===== src/rtl/spi_dac_multi_master.sv =====
// spi_dac_multi_master
// SPI master for a bank of serial DACs sharing sClk/MOSI, each with its own
// active-low chip select. Shifts one DATA_W-bit frame MSB first (CPHA=0)
// and produces a timed active-low DAC reset after system reset.
module spi_dac_multi_master #(
  parameter int DATA_W     = 16,
  parameter int CLK_DIV    = 4,
  parameter int NUM_CH     = 4,
  parameter int CH_ADDR_W  = 2,
  parameter int CPOL       = 0,
  parameter int RESET_HOLD = 16
) (
  input  logic                 clock,
  input  logic                 reset,
  input  logic                 start,
  input  logic [CH_ADDR_W-1:0] ch_sel,
  input  logic [DATA_W-1:0]    data_in,
  output logic                 busy,
  output logic                 done,
  output logic                 err,
  output logic                 sClk,
  output logic                 MOSI,
  output logic [NUM_CH-1:0]    SPI_CS,
  output logic                 resetDac
);

  localparam int DIV_W = (CLK_DIV > 1) ? $clog2(CLK_DIV) : 1;
  localparam int BIT_W = $clog2(DATA_W);
  localparam int RST_W = (RESET_HOLD > 1) ? $clog2(RESET_HOLD) : 1;

  localparam logic [DIV_W-1:0]   DIV_LAST   = DIV_W'(CLK_DIV - 1);
  localparam logic [BIT_W-1:0]   BIT_LAST   = BIT_W'(DATA_W - 1);
  localparam logic [RST_W-1:0]   RST_LAST   = RST_W'(RESET_HOLD - 1);
  localparam logic [CH_ADDR_W:0] NUM_CH_EXT = (CH_ADDR_W + 1)'(NUM_CH);
  localparam logic [NUM_CH-1:0]  CS_ONE     = NUM_CH'(1);
  localparam logic               SCLK_IDLE  = (CPOL != 0);

  typedef enum logic [2:0] {
    DAC_RST,
    IDLE,
    SETUP,
    SHIFT,
    HOLD
  } state_t;

  state_t state;
  state_t state_next;

  logic [DIV_W-1:0]  div_cnt;
  logic [BIT_W-1:0]  bit_cnt;
  logic [RST_W-1:0]  rst_cnt;
  logic [DATA_W-1:0] shift_reg;

  logic div_wrap;
  logic rst_wrap;
  logic ch_ok;
  logic accept;
  logic reject;
  logic trailing;
  logic last_edge;

  // MOSI always shows the MSB of the shift register, which is cleared when idle
  assign MOSI     = shift_reg[DATA_W-1];
  assign busy     = (state != IDLE);
  assign resetDac = (state != DAC_RST);

  // State register; reset always restarts the DAC reset sequence
  always_ff @(posedge clock) begin
    if (reset) begin
      state <= DAC_RST;
    end else begin
      state <= state_next;
    end
  end

  // Next-state decode plus the request/edge qualifiers used by the datapath
  always_comb begin
    state_next = state;
    div_wrap   = (div_cnt == DIV_LAST);
    rst_wrap   = (rst_cnt == RST_LAST);
    ch_ok      = ({1'b0, ch_sel} < NUM_CH_EXT);
    accept     = 1'b0;
    reject     = 1'b0;
    trailing   = (sClk != SCLK_IDLE);
    last_edge  = trailing && (bit_cnt == BIT_LAST);
    case (state)
      DAC_RST: begin
        if (rst_wrap) begin
          state_next = IDLE;
        end
      end
      IDLE: begin
        if (start) begin
          if (ch_ok) begin
            accept     = 1'b1;
            state_next = SETUP;
          end else begin
            reject = 1'b1;
          end
        end
      end
      SETUP: begin
        if (div_wrap) begin
          state_next = SHIFT;
        end
      end
      SHIFT: begin
        if (div_wrap && last_edge) begin
          state_next = HOLD;
        end
      end
      HOLD: begin
        if (div_wrap) begin
          state_next = IDLE;
        end
      end
      default: begin
        state_next = DAC_RST;
      end
    endcase
  end

  // Counters, shift register, SPI clock, chip selects and status pulses
  always_ff @(posedge clock) begin
    if (reset) begin
      div_cnt   <= '0;
      bit_cnt   <= '0;
      rst_cnt   <= '0;
      shift_reg <= '0;
      sClk      <= SCLK_IDLE;
      SPI_CS    <= '1;
      done      <= 1'b0;
      err       <= 1'b0;
    end else begin
      done <= 1'b0;
      err  <= 1'b0;
      case (state)
        DAC_RST: begin
          rst_cnt <= rst_wrap ? '0 : rst_cnt + 1'b1;
        end
        IDLE: begin
          if (accept) begin
            shift_reg <= data_in;
            SPI_CS    <= ~(CS_ONE << ch_sel);
            div_cnt   <= '0;
            bit_cnt   <= '0;
          end
          if (reject) begin
            err <= 1'b1;
          end
        end
        SETUP: begin
          div_cnt <= div_wrap ? '0 : div_cnt + 1'b1;
        end
        SHIFT: begin
          div_cnt <= div_wrap ? '0 : div_cnt + 1'b1;
          if (div_wrap) begin
            sClk <= ~sClk;
            if (trailing && !last_edge) begin
              shift_reg <= {shift_reg[DATA_W-2:0], 1'b0};
              bit_cnt   <= bit_cnt + 1'b1;
            end
          end
        end
        HOLD: begin
          div_cnt <= div_wrap ? '0 : div_cnt + 1'b1;
          if (div_wrap) begin
            SPI_CS    <= '1;
            shift_reg <= '0;
            bit_cnt   <= '0;
            done      <= 1'b1;
          end
        end
        default: begin
          div_cnt <= '0;
        end
      endcase
    end
  end

endmodule


===== config.mk =====
export PLATFORM = ihp-sg13g2
export DESIGN_NAME = spi_dac_multi_master
export DESIGN_NICKNAME = d
export VERILOG_FILES = /design/src/rtl/spi_dac_multi_master.sv
export SDC_FILE = /design/constraint.sdc
export NUM_CORES = 1
export LEC_CHECK = 0
export ABC_AREA = 0
export BUFFER_PORTS_ARGS = -buffer_cell sg13g2_buf_4
export CORE_UTILIZATION = 40
export DETAILED_ROUTE_END_ITERATION = 10
export PLACE_DENSITY_LB_ADDON = 0.15
export SYNTH_ARGS = -nofsm -noshare
export SYNTH_HDL_FRONTEND = slang
export SYNTH_SLANG_ARGS = --single-unit

===== constraint.sdc =====
create_clock -name clock -period 1.5 [get_ports clock]
set_input_delay 0.075 -clock clock [delete_from_list [all_inputs] [get_ports clock]]
set_output_delay 0.075 -clock clock [all_outputs]
set_load 0.05 [all_outputs]

; Yosys cells after proc, flatten, opt, wreduce, memory -nomap -nowiden
; Cells that the tools add are included.
[op_classes]
n_reduce_logical = 15
bitwise = 4
mux = 26
n_addsub = 3
n_shift = 1
n_eq_ne = 16
[ops]
columns = op, count
row1 = 16-bit 2-to-1 mux, 4
row2 = 16-bit case mux with 3 select lines, 1
row3 = 4-bit 2-to-1 mux, 7
row4 = "2-bit inequality test, second input constant", 8
row5 = 3-bit 2-to-1 mux, 5
row6 = 3-bit case mux with 5 select lines, 1
row7 = 4-bit case mux with 3 select lines, 1
row8 = 5-bit AND reduction, 2
row9 = "4-bit by 1-bit adder with 4-bit output, second input constant", 2
row10 = "4-bit equality test, second input constant", 2
row11 = 4-bit case mux with 2 select lines, 1
row12 = "3-bit by 2-bit equality test with 1-bit output, second input constant", 2
row13 = 2-bit case mux with 3 select lines, 1
row14 = 3-bit nonzero test, 2
row15 = 2-bit 2-to-1 mux, 2
row16 = 4-bit NOT, 1
row17 = 2-bit AND reduction, 2
row18 = "1-bit by 2-bit << shifter with 4-bit output, first input constant", 1
row19 = "3-bit by 1-bit equality test with 1-bit output, second input constant", 1
row20 = "3-bit equality test, second input constant", 1
row21 = 1-bit logical AND, 3
row22 = 3-bit logical NOT, 1
row23 = 1-bit 2-to-1 mux, 3
row24 = "3-bit by 1-bit inequality test with 1-bit output, second input constant", 1
row25 = 8 further kinds, 10
[totals]
output_inout_bits = 10
register_bits = 35
in_bits = 21

; Depth between registers and ports, before layout
; Gate-level depths: netlist of the first run.
[depth]
ltp_word = 7
ltp_mapped = 8

; Worst setup path after synthesis of the first run
; OpenSTA, ideal clock, no wires.
[synth_timing]
path_type = reg-to-reg
start = register sClk
end = register shift_reg[10]
arrival_time_ns = 0.971
path_buffers = 2
required_time_ns = 1.369
period_less_slack_ns = 1.102
path_stages_with_launch = 8
slack_ns = 0.398
setup_time_ns = 0.131
path_cell_list = dfrbpq_1 -> inv_1 -> nor4_2 -> a21o_1 -> buf_8 -> buf_8 -> nor2_1 -> nor3_1
[synth_between]
elab_chain_len = 5
[synth_lines]
columns = element, line_no
row1 = "start, declared", 21  ; output logic sClk,
row2 = "start signal, assigned", 158  ; sClk <= ~sClk;
row3 = 1-bit logical AND, 85  ; last_edge = trailing && (bit_cnt == BIT_LAST);
row4 = 1-bit logical NOT, 159  ; if (trailing && !last_edge) begin
row5 = 1-bit logical AND *, 159
row6 = 2-bit inequality test (no source line) *, -
row7 = 5-bit AND reduction (no source line) *, -
row8 = "end signal, assigned", 143  ; shift_reg <= data_in;
row9 = "end signal, assigned", 160  ; shift_reg <= {shift_reg[DATA_W-2:0], 1'b0};
row10 = "end, declared", 52  ; logic [DATA_W-1:0] shift_reg;
; Every way passes the cells marked *; elsewhere a longest branch is shown, timed or not.
; A chain may end at the register's enable or synchronous reset.

; Final worst setup path of the first run
[layout_timing]
start = register state[0]
end = register shift_reg[10]
[layout_between]
elab_chain_len = 4
elab_cells_between_ends = 11
[layout_lines]
columns = element, line_no
row1 = "start, declared", 46  ; state_t state;
row2 = "start signal, assigned", 72  ; state <= state_next;
row3 = 3-bit by 1-bit equality test with 1-bit output, "86, 137"
row4 = 1-bit 2-to-1 mux, 86  ; case (state)
row5 = 2-bit inequality test (no source line), -
row6 = 5-bit AND reduction (no source line), -
; Several ways; a longest one is shown, not always the timed one.

==> metrics.yaml, run 1 <==
final_layout:
  mostFrequentLayoutCells: "buf_4, dfrbpq_1, tiehi, nor2_1, nor3_1"
  multi_input_area_mm2: 0.00142
  largest_register_ffs: 16
  layout.cells.non_filler: 279
  diodes: 0
  postLayoutCoreUtil: 0.499
  seqCellArea_mm2: 0.00171
  drive_gt1_frac: 0.165
  synthToLayoutAreaGrowth_pct: 21.4
  fillCellCount: 527
  final_common_cell: "buf_4"
  finalNetCount: 297
synth:
  ys_seq_elements: 35
  ys_seq_area_frac: 0.499
  synth_cells: 200
  synth_area_per_cell_um2: 17.2
  yosys.cell_types.count: 34
  synth_area_mm2: 0.00343
  synth_warnings: 1
power_and_ir_drop:
  switching_power_w: 0.000618
  p_int_w: 0.00191
  peakVddDrop_v: 0.00388
  p_per_area_mw_per_mm2: 607
  p_comb_frac: 0.221
  pwr-share-seq: 0.598
  clockPowerShare: 0.181
  swShare: 0.244
  p_leak_nw: 276
  total_power_w: 0.00253
detailed_routing:
  drc_errors: 0
  num_vias: 1530
  drtIter0Drc: 90
  vias_per_cell: 5.48
  wl_per_cell_um: 20.6
  routed_wl_um: 5740
  drtPass1Iterations: 4
  ant_nets: 0
cts:
  clock-root-buffer: "buf_4"
  worstSkewPairLatency_ns: 0.23
  clock_sinks: 35
  cts_buffers: 9
  htreeDepth: 3
  path_clk_slew_ns: 0.05
  cts_tree: "done"
  cts_buffer_depth: 2
worst_setup_path:
  required_ns: 1.59
  setup.worst_path.start: "state[0]"
  reg2reg_from: "state[0]"
  setup.worst_path.end: "shift_reg[10]"
  crit_path_end_kind: "flop"
  reg2reg_to: "shift_reg[10]"
  cp_max_fo: 8
  start_kind: "flop"
  r2r.worst_path.cells: 8
  worstPathArrival_ns: 1.39
  rrSetupSlack_ns: 0.20
  critPathKind: "reg2reg"
global_route:
  grt_max_degree: 9
  antenna_found_initial: 0
  grt_usage: 0.0524
  gr-total-overflow: 0
  grt_pass1_vias: 1616
  grt_pass1_wl_um: 9290
timing:
  drv_fanout: 0
  finalSetupViolCount: 0
  finalCritPeriodShare: 0.866
  layout_min_cycle_time_ns: 1.30
  fin_skew_ns: 0.00674
  timing_worst_slew_pin_value_ns: 0.251
  slew_headroom: 0.900
  finalHoldViolations: 0
  rsz0062_at_grt: "false"
  drv_slew: 0
  fmax_ghz: 0.770
  tns_ns: 0
floorplanning:
  dieWidth_um: 128
  start_util: 0.411
  coreArea_mm2: 0.00836
  n_tap_cell: 0
  pin_count: 31
  rows: 24
  die_y_um: 128
  dieArea_mm2: 0.0163
place:
  portBuffers: 29
  routabilityCongestion: 0.468
  dpl.hpwl_um: 4470
  dp.cells: 263
min_path:
  hp-class: "in2reg"
flow_run:
  cap_violations: 0
outcome:
  status: "complete, no violations"
==> through the flow <==
step	hold WS [ns]	setup slack [ns]	instance area (um^2)
6_report	0.0325	0.201	4170
5_1_grt	0.0249	0.0523	4170
4_1_cts	0.00342	0.0390	4150
3_5_place_dp	0.246	0.0653	3990
3_3_place_gp	0.246	0.261	3980
2_1_floorplan	0.189	0.398	3680
==> cell type report <==
type | count | area share
Timing Repair Buffer | 48 | 0.142
Inverter | 5 | 0.00652
Tie cell | 36 | 0.0626
Clock buffer | 9 | 0.0313
Clock inverter | 5 | 0.00652
Multi-Input combinational cell | 141 | 0.340
Sequential cell | 35 | 0.411
==> layer usage <==
layer	wire, um	part of all wire	global-route usage	vias up
Metal3	2560	0.45	0.0852	22
Metal4	68	0.012	0	4
Metal1	-	-	-	848
Metal2	3080	0.54	0.129	656
Metal5	31	0.0054	0	-
==> repair_timing <==
action | in CTS | in global routing
hold endpoints to repair | 0 | 2
hold buffers | 0 | 1
endpoints found under the setup margin | 0 | 8
resized for setup | 0 | 1
setup buffers | 0 | 1
==> synth_stat cells (all sizes together) <==
cell type / count / area [um^2]
a21o: 2 / 25.4
a21oi: 11 / 105
a221oi: 15 / 218
a22oi: 2 / 21.7
and2: 5 / 45.4
and3: 2 / 25.4
and4: 1 / 16.3
buf: 16 / 247
dfrbpq: 35 / 1710
dlygate4sd2: 1 / 14.5
inv: 5 / 27.2
mux2: 3 / 54.4
nand2: 10 / 76.2
nand2b: 7 / 63.5
nand3: 4 / 36.3
nand3b: 3 / 38.1
nand4: 3 / 32.7
nor2: 30 / 218
nor2b: 7 / 63.5
nor3: 19 / 180
nor4: 1 / 21.8
o21ai: 7 / 63.5
or2: 3 / 27.2
or3: 1 / 12.7
tiehi: 1 / 7.26
tielo: 1 / 7.26
xnor2: 2 / 29.0
xor2: 3 / 43.5
==> power groups by stage <==
stage	combinational, W	clock [W]	sequential [W]
after floorplan	0.000446	0	0.00153
after detailed placement	0.000553	0	0.00153
after global placement	0.000549	0	0.00153
after CTS	0.000556	0.000479	0.00151
after global routing	0.000623	0.000520	0.00153
final	0.000559	0.000458	0.00151
==> cells by family after synthesis <==
kind of cell,Yosys count,share of synthesized area
simple gates,96,0.249
compound gates,37,0.126
flops,35,0.499
buf+inv,22,0.0840
xor+xnor,5,0.0211
mux,3,0.0158
other cells,2,0.00423
==> how the worst min path moves through the flow <==
stage / end / depth (start not counted) / from
2_1_floorplan: shift_reg[0] / 2 / data_in[0]
3_3_place_gp: rst_cnt[3] / 2 / reset
3_5_place_dp: bit_cnt[3] / 2 / reset
4_1_cts: bit_cnt[3] / 2 / reset
5_1_grt: shift_reg[0] / 3 / data_in[0]
6_report: shift_reg[0] / 3 / data_in[0]
==> worst max-delay path, stage by stage, from the launching register on <==
cell and delay (ns):
dfrbpq_1 0.23, buf_1 0.16, nand3b_1 0.10, o21ai_1 0.10
a21o_2 0.17, buf_8 0.07, buf_1 0.15, nor2_1 0.06
nor3_1 0.10
Power figures use the tool's default switching activity.
==> inputs of run 2 (changes only) <==
--- a/config.mk
+++ b/config.mk
@@ -7,6 +7,7 @@
 export LEC_CHECK = 0
 export ABC_AREA = 0
 export BUFFER_PORTS_ARGS = -buffer_cell sg13g2_buf_4
+export CORE_ASPECT_RATIO = 0.7
 export CORE_UTILIZATION = 40
 export DETAILED_ROUTE_END_ITERATION = 10
 export PLACE_DENSITY_LB_ADDON = 0.15
==> metrics.yaml, run 2 (synthesis gave the netlist of run 1 again) <==
outcome:
  status: "complete, no violations"
timing:
  finalHoldViolations: 0  # unchanged
  finalSetupViolCount: 0  # unchanged
  rsz0062_at_grt: "false"
  drv_slew: 0  # unchanged
  timing_worst_slew_pin_value_ns: 0.225  # -0.0256 ns
  whs_ns: 0.0140  # -0.0185 ns
  finalCritPeriodShare: 0.899  # +0.0331
  tns_ns: 0  # unchanged
  setup_slack_ns: 0.151  # -0.0497 ns
  fin_skew_ns: 0.00701  # +0.000272 ns
  slew_headroom: 0.910  # +0.0102
  drv_fanout: 0  # unchanged
  fmax_ghz: 0.741  # -3.7%
  layout_min_cycle_time_ns: 1.35  # +0.0497 ns
worst_setup_path:
  start_kind: "flop"
  rrSetupSlack_ns: 0.15  # -0.05 ns
  reg2reg_to: "shift_reg[5]"
  setup.worst_path.start: "state[0]"
  critPathKind: "reg2reg"
  r2r.worst_path.cells: 7  # -1
  reg2reg_from: "state[0]"
  worstPathArrival_ns: 1.45  # +0.06 ns
  required_ns: 1.60  # about the same
  cp_max_fo: 8  # unchanged
  crit_path_end_kind: "flop"
global_route:
  grt_pass1_vias: 1690  # +4.6%
  grt_max_degree: 9  # unchanged
  antenna_found_initial: 0  # unchanged
  gr-total-overflow: 0  # unchanged
  grt.metal4_usage: 0  # unchanged
  grt_usage: 0.0541  # +0.00176
  busiest_layer: "Metal2"
  gr-usage-metal3: 0.0956  # +0.0105
  use_metal2: 0.125  # -0.00475
  grt_pass1_wl_um: 9930  # +6.9%
power_and_ir_drop:
  p_leak_nw: 280  # +1.8%
  swShare: 0.241  # -0.00262
  peakVddDrop_v: 0.00774  # +99%
  clockPowerShare: 0.178  # -0.003
  p_int_w: 0.00190  # -0.44%
  switching_power_w: 0.000606  # -1.9%
  total_power_w: 0.00251  # -0.78%
  p_per_area_mw_per_mm2: 610  # +0.48%
  p_comb_frac: 0.217  # -0.004
  pwr-share-seq: 0.604  # +0.006
min_path:
  min_to: "sClk"
  hp-start: "reset"
  hp-class: "in2reg"
  whs_path_depth: 2  # -1
place:
  preCtsSetupSlack_ns: 0.196  # +0.131 ns
  dpl.hpwl_um: 4610  # +3.0%
  routabilityCongestion: 0.486  # +3.8%
  portBuffers: 29  # unchanged
final_layout:
  synthToLayoutAreaGrowth_pct: 19.9
  diodes: 0  # unchanged
  finalNetCount: 294  # -1.0%
  mostFrequentLayoutCells: "buf_4, dfrbpq_1, tiehi, nor2_1, nor3_1"
  largest_register_ffs: 16  # unchanged
  final_common_cell: "buf_4"
  drive_gt1_frac: 0.163  # -0.00183
cts:
  cts_buffers: 9  # unchanged
  worstSkewPairLatency_ns: 0.22  # about the same
  clock_sinks: 35  # unchanged
  cts_resized: 0  # unchanged
  hold_buffers: 0  # unchanged
  cts_tree: "done"
  path_clk_slew_ns: 0.04  # about the same
  htreeDepth: 3  # unchanged
  clock-root-buffer: "buf_4"
  cts_setup_buffers: 0  # unchanged
  cts_buffer_depth: 2  # unchanged
floorplanning:
  die_y_um: 113  # -12%
  start_util: 0.412  # +0.000714
  dieArea_mm2: 0.0164  # +0.63%
  coreArea_mm2: 0.00835  # -0.17%
  rows: 20  # -17%
  pin_count: 31  # unchanged
  dieWidth_um: 146  # +14%
  n_tap_cell: 0  # unchanged
detailed_routing:
  drtIter0Drc: 70  # -22%
  vias_per_cell: 5.61  # +2.3%
  drc_errors: 0  # unchanged
  num_vias: 1549  # +1.2%
  routed_wl_um: 5870  # +2.2%
  wl_per_cell_um: 21.3  # +3.3%
  drtPass1Iterations: 4  # unchanged
  ant_nets: 0  # unchanged
flow_run:
  cap_violations: 0  # unchanged
## run 2: cell types whose count changed in the layout (fill, tap and decap cells not counted)
cell,before,now
buf_1,16,14
buf_2,0,2
a21o_1,1,2
a21o_2,1,0
buf_4,39,38
buf_8,1,0
dlygate4sd3_1,1,0
## run 2: routing by layer
layer | vias up | routed length, um
Metal4 | 3 | 69
Metal1 | 841 | -
Metal2 | 684 | 2890
Metal5 | - | 38
Metal3 | 21 | 2870
## run 2: worst max-delay path, cell delays in order (launching register included)
cell	delay [ns]
dfrbpq_1	0.24
buf_1	0.14
nor2_1	0.15
nand2_1	0.18
and2_1	0.13
buf_1	0.15
a221oi_1	0.19
nor3_1	0.06
## run 2: stage by stage
stage               utilization  cell area (um^2)  cells
floorplan                     -              3680    234
global placement          0.475              3960    262
detailed placement        0.475              3960    262
CTS                       0.493              4120    276
global route              0.493              4120    276
finish                    0.493              4120    276
## run 2: power groups by stage
stage               clock network (W)  logic, W  registers (W)
floorplan                           0  0.000446        0.00153
global placement                    0  0.000545        0.00153
detailed placement                  0  0.000543        0.00153
CTS                          0.000465  0.000547        0.00152
global route                 0.000504  0.000611        0.00153
finish                       0.000447  0.000546        0.00152
## run 2: layout make-up
class                           instances  area, um^2
Fill cell                             496        4230
Sequential cell                        35        1710
Multi-Input combinational cell        141        1420
Timing Repair Buffer                   45         541
Tie cell                               36         261
Clock buffer                            9         131
Clock inverter                          5        27.2
Inverter                                5        27.2
## run 2: worst max path at each step
stage / depth (start not counted) / to / slack [ns]
2_1_floorplan: 7 / shift_reg[10] / 0.40
3_3_place_gp: 7 / shift_reg[5] / 0.22
3_5_place_dp: 7 / shift_reg[5] / 0.20
4_1_cts: 7 / shift_reg[5] / 0.18
5_1_grt: 7 / shift_reg[5] / 0.03
6_report: 7 / shift_reg[5] / 0.15
==> inputs of run 3 (changes only) <==
--- a/config.mk
+++ b/config.mk
@@ -10,7 +10,7 @@
 export CORE_ASPECT_RATIO = 0.7
 export CORE_UTILIZATION = 40
 export DETAILED_ROUTE_END_ITERATION = 10
-export PLACE_DENSITY_LB_ADDON = 0.15
+export PLACE_DENSITY = 0.68
 export SYNTH_ARGS = -nofsm -noshare
 export SYNTH_HDL_FRONTEND = slang
 export SYNTH_SLANG_ARGS = --single-unit
==> metrics.yaml, run 3 (synthesis gave the netlist of run 1 again) <==
timing:
  slew_headroom: 0.905  # -0.00551
  whs_ns: 0.0113  # -0.00267 ns
  drv_slew: 0  # unchanged
  tns_ns: 0  # unchanged
  fin_skew_ns: 0.00525  # -0.00176 ns
  layout_min_cycle_time_ns: 1.28  # -0.0691 ns
  setup_slack_ns: 0.220  # +0.0691 ns
  fmax_ghz: 0.781  # +5.4%
  finalSetupViolCount: 0  # unchanged
  drv_fanout: 0  # unchanged
  timing_worst_slew_pin_value_ns: 0.239  # +0.0138 ns
  rsz0062_at_grt: "false"
  finalCritPeriodShare: 0.853  # -0.0461
  finalHoldViolations: 0  # unchanged
worst_setup_path:
  cp_slowest_cell: "dfrbpq_1"
  worstPathArrival_ns: 1.37  # -0.08 ns
  worstPathCellList: "buf_1, nand3b_1, o21ai_1, a21o_1, buf_1, nor2_1, nor3_1"
  critPathTopFamily: "buffers and inverters"
  required_ns: 1.59  # about the same
  cpMostUsedCell: "buf_1"
  max_stage_delay_ns: 0.23  # about the same
  cp_max_fo: 7  # -1
  start_kind: "flop"
  crit_path_end_kind: "flop"
  crit_buf_inv: 2  # unchanged
  critPathKind: "reg2reg"
final_layout:
  diodes: 0  # unchanged
  finalNetCount: 294  # unchanged
  final_common_cell: "buf_4"
  largest_register_ffs: 16  # unchanged
  synthToLayoutAreaGrowth_pct: 19.8  # about the same
  post-route-cell-area_mm2: 0.00412  # about the same
  drive_gt1_frac: 0.156  # -0.00725
  mostFrequentLayoutCells: "buf_4, dfrbpq_1, tiehi, nor2_1, nor3_1"
detailed_routing:
  num_vias: 1539  # -0.65%
  ant_nets: 0  # unchanged
  routed_wl_um: 5880  # +0.20%
  drtIter0Drc: 91  # +30%
  vias_per_cell: 5.58  # -0.65%
  wl_per_cell_um: 21.3  # +0.20%
  drtPass1Iterations: 4  # unchanged
  drc_errors: 0  # unchanged
place:
  preCtsSetupSlack_ns: 0.239  # +0.0429 ns
  portBuffers: 29  # unchanged
  placed_area_mm2: 0.00396  # about the same
  dpl.hpwl_um: 4510  # -2.2%
  routabilityCongestion: 0.476  # -2.0%
min_path:
  hp-class: "in2reg"
outcome:
  status: "complete, no violations"
floorplanning:
  coreArea_mm2: 0.00835  # unchanged
  die_y_um: 113  # unchanged
  rows: 20  # unchanged
  dieArea_mm2: 0.0164  # unchanged
  n_tap_cell: 0  # unchanged
  dieWidth_um: 146  # unchanged
  start_util: 0.412  # unchanged
  pin_count: 31  # unchanged
cts:
  htreeDepth: 3  # unchanged
  clock-root-buffer: "buf_4"
  cts_buffer_depth: 2  # unchanged
  cts_resized: 0  # unchanged
  cts_buffers: 9  # unchanged
  hold_buffers: 0  # unchanged
  cts_tree: "done"
  worstSkewPairLatency_ns: 0.23  # about the same
  cts_setup_buffers: 0  # unchanged
  clock_sinks: 35  # unchanged
  path_clk_slew_ns: 0.04  # about the same
power_and_ir_drop:
  p_per_area_mw_per_mm2: 616  # +0.96%
  peakVddDrop_v: 0.00730  # -5.7%
  p_leak_nw: 278  # -0.76%
  total_power_w: 0.00253  # +0.87%
flow_run:
  cap_violations: 0  # unchanged
global_route:
  antenna_found_initial: 0  # unchanged
  grt_pass1_wl_um: 9750  # -1.8%
  grt_pass1_vias: 1659  # -1.8%
  gr-total-overflow: 0  # unchanged
  grt_max_degree: 9  # unchanged
  grt_usage: 0.0534  # -0.000742
==> run 3: where the power goes <==
| group | internal (W) | total (W) | switching (W) |
|---|---|---|---|
| sequential | 0.00144 | 0.00151 | 0.0000700 |
| clock | 0.000230 | 0.000465 | 0.000235 |
| combinational | 0.000229 | 0.000553 | 0.000324 |
| total | 0.00190 | 0.00253 | 0.000629 |
==> run 3: path summary, 6_finish.rpt <==
check	from	endpoint	slack [ns]	cells past startpoint
worst min-delay path	reset	state[1]	0.01	2
worst min register to register	shift_reg[0]	shift_reg[0]	0.30	2
worst max-delay path	state[0]	shift_reg[13]	0.22	7
worst max register to register	state[0]	shift_reg[13]	0.22	7
==> run 3: cell type report <==
cell class	instances	area [um^2]
fill	505	4230
timing repair buffer	45	537
inverter	5	27.2
clock inverter	5	27.2
multi-input combinational	141	1420
clock buffer	9	131
sequential	35	1710
tie	36	261
==> run 3: worst reg2reg max path, stage delays in order (launching register included) <==
cell      delay [ns]
dfrbpq_1        0.23
buf_1           0.15
nand3b_1        0.10
o21ai_1         0.09
a21o_1          0.22
buf_1           0.17
nor2_1          0.07
nor3_1          0.11
==> run 3: through the flow <==
stage,cells,utilization
6_report,276,0.493
5_1_grt,276,0.493
4_1_cts,276,0.493
3_5_place_dp,262,0.474
3_3_place_gp,262,0.474
2_1_floorplan,234,-
==> run 3: layer usage <==
metal / share of wire / wire length (um) / track usage / vias up
Metal4: 0.013 / 77 / 0 / 0
Metal1: - / - / - / 840
Metal5: 0 / 0 / 0 / -
Metal3: 0.46 / 2720 / 0.0869 / 19
Metal2: 0.52 / 3090 / 0.133 / 680
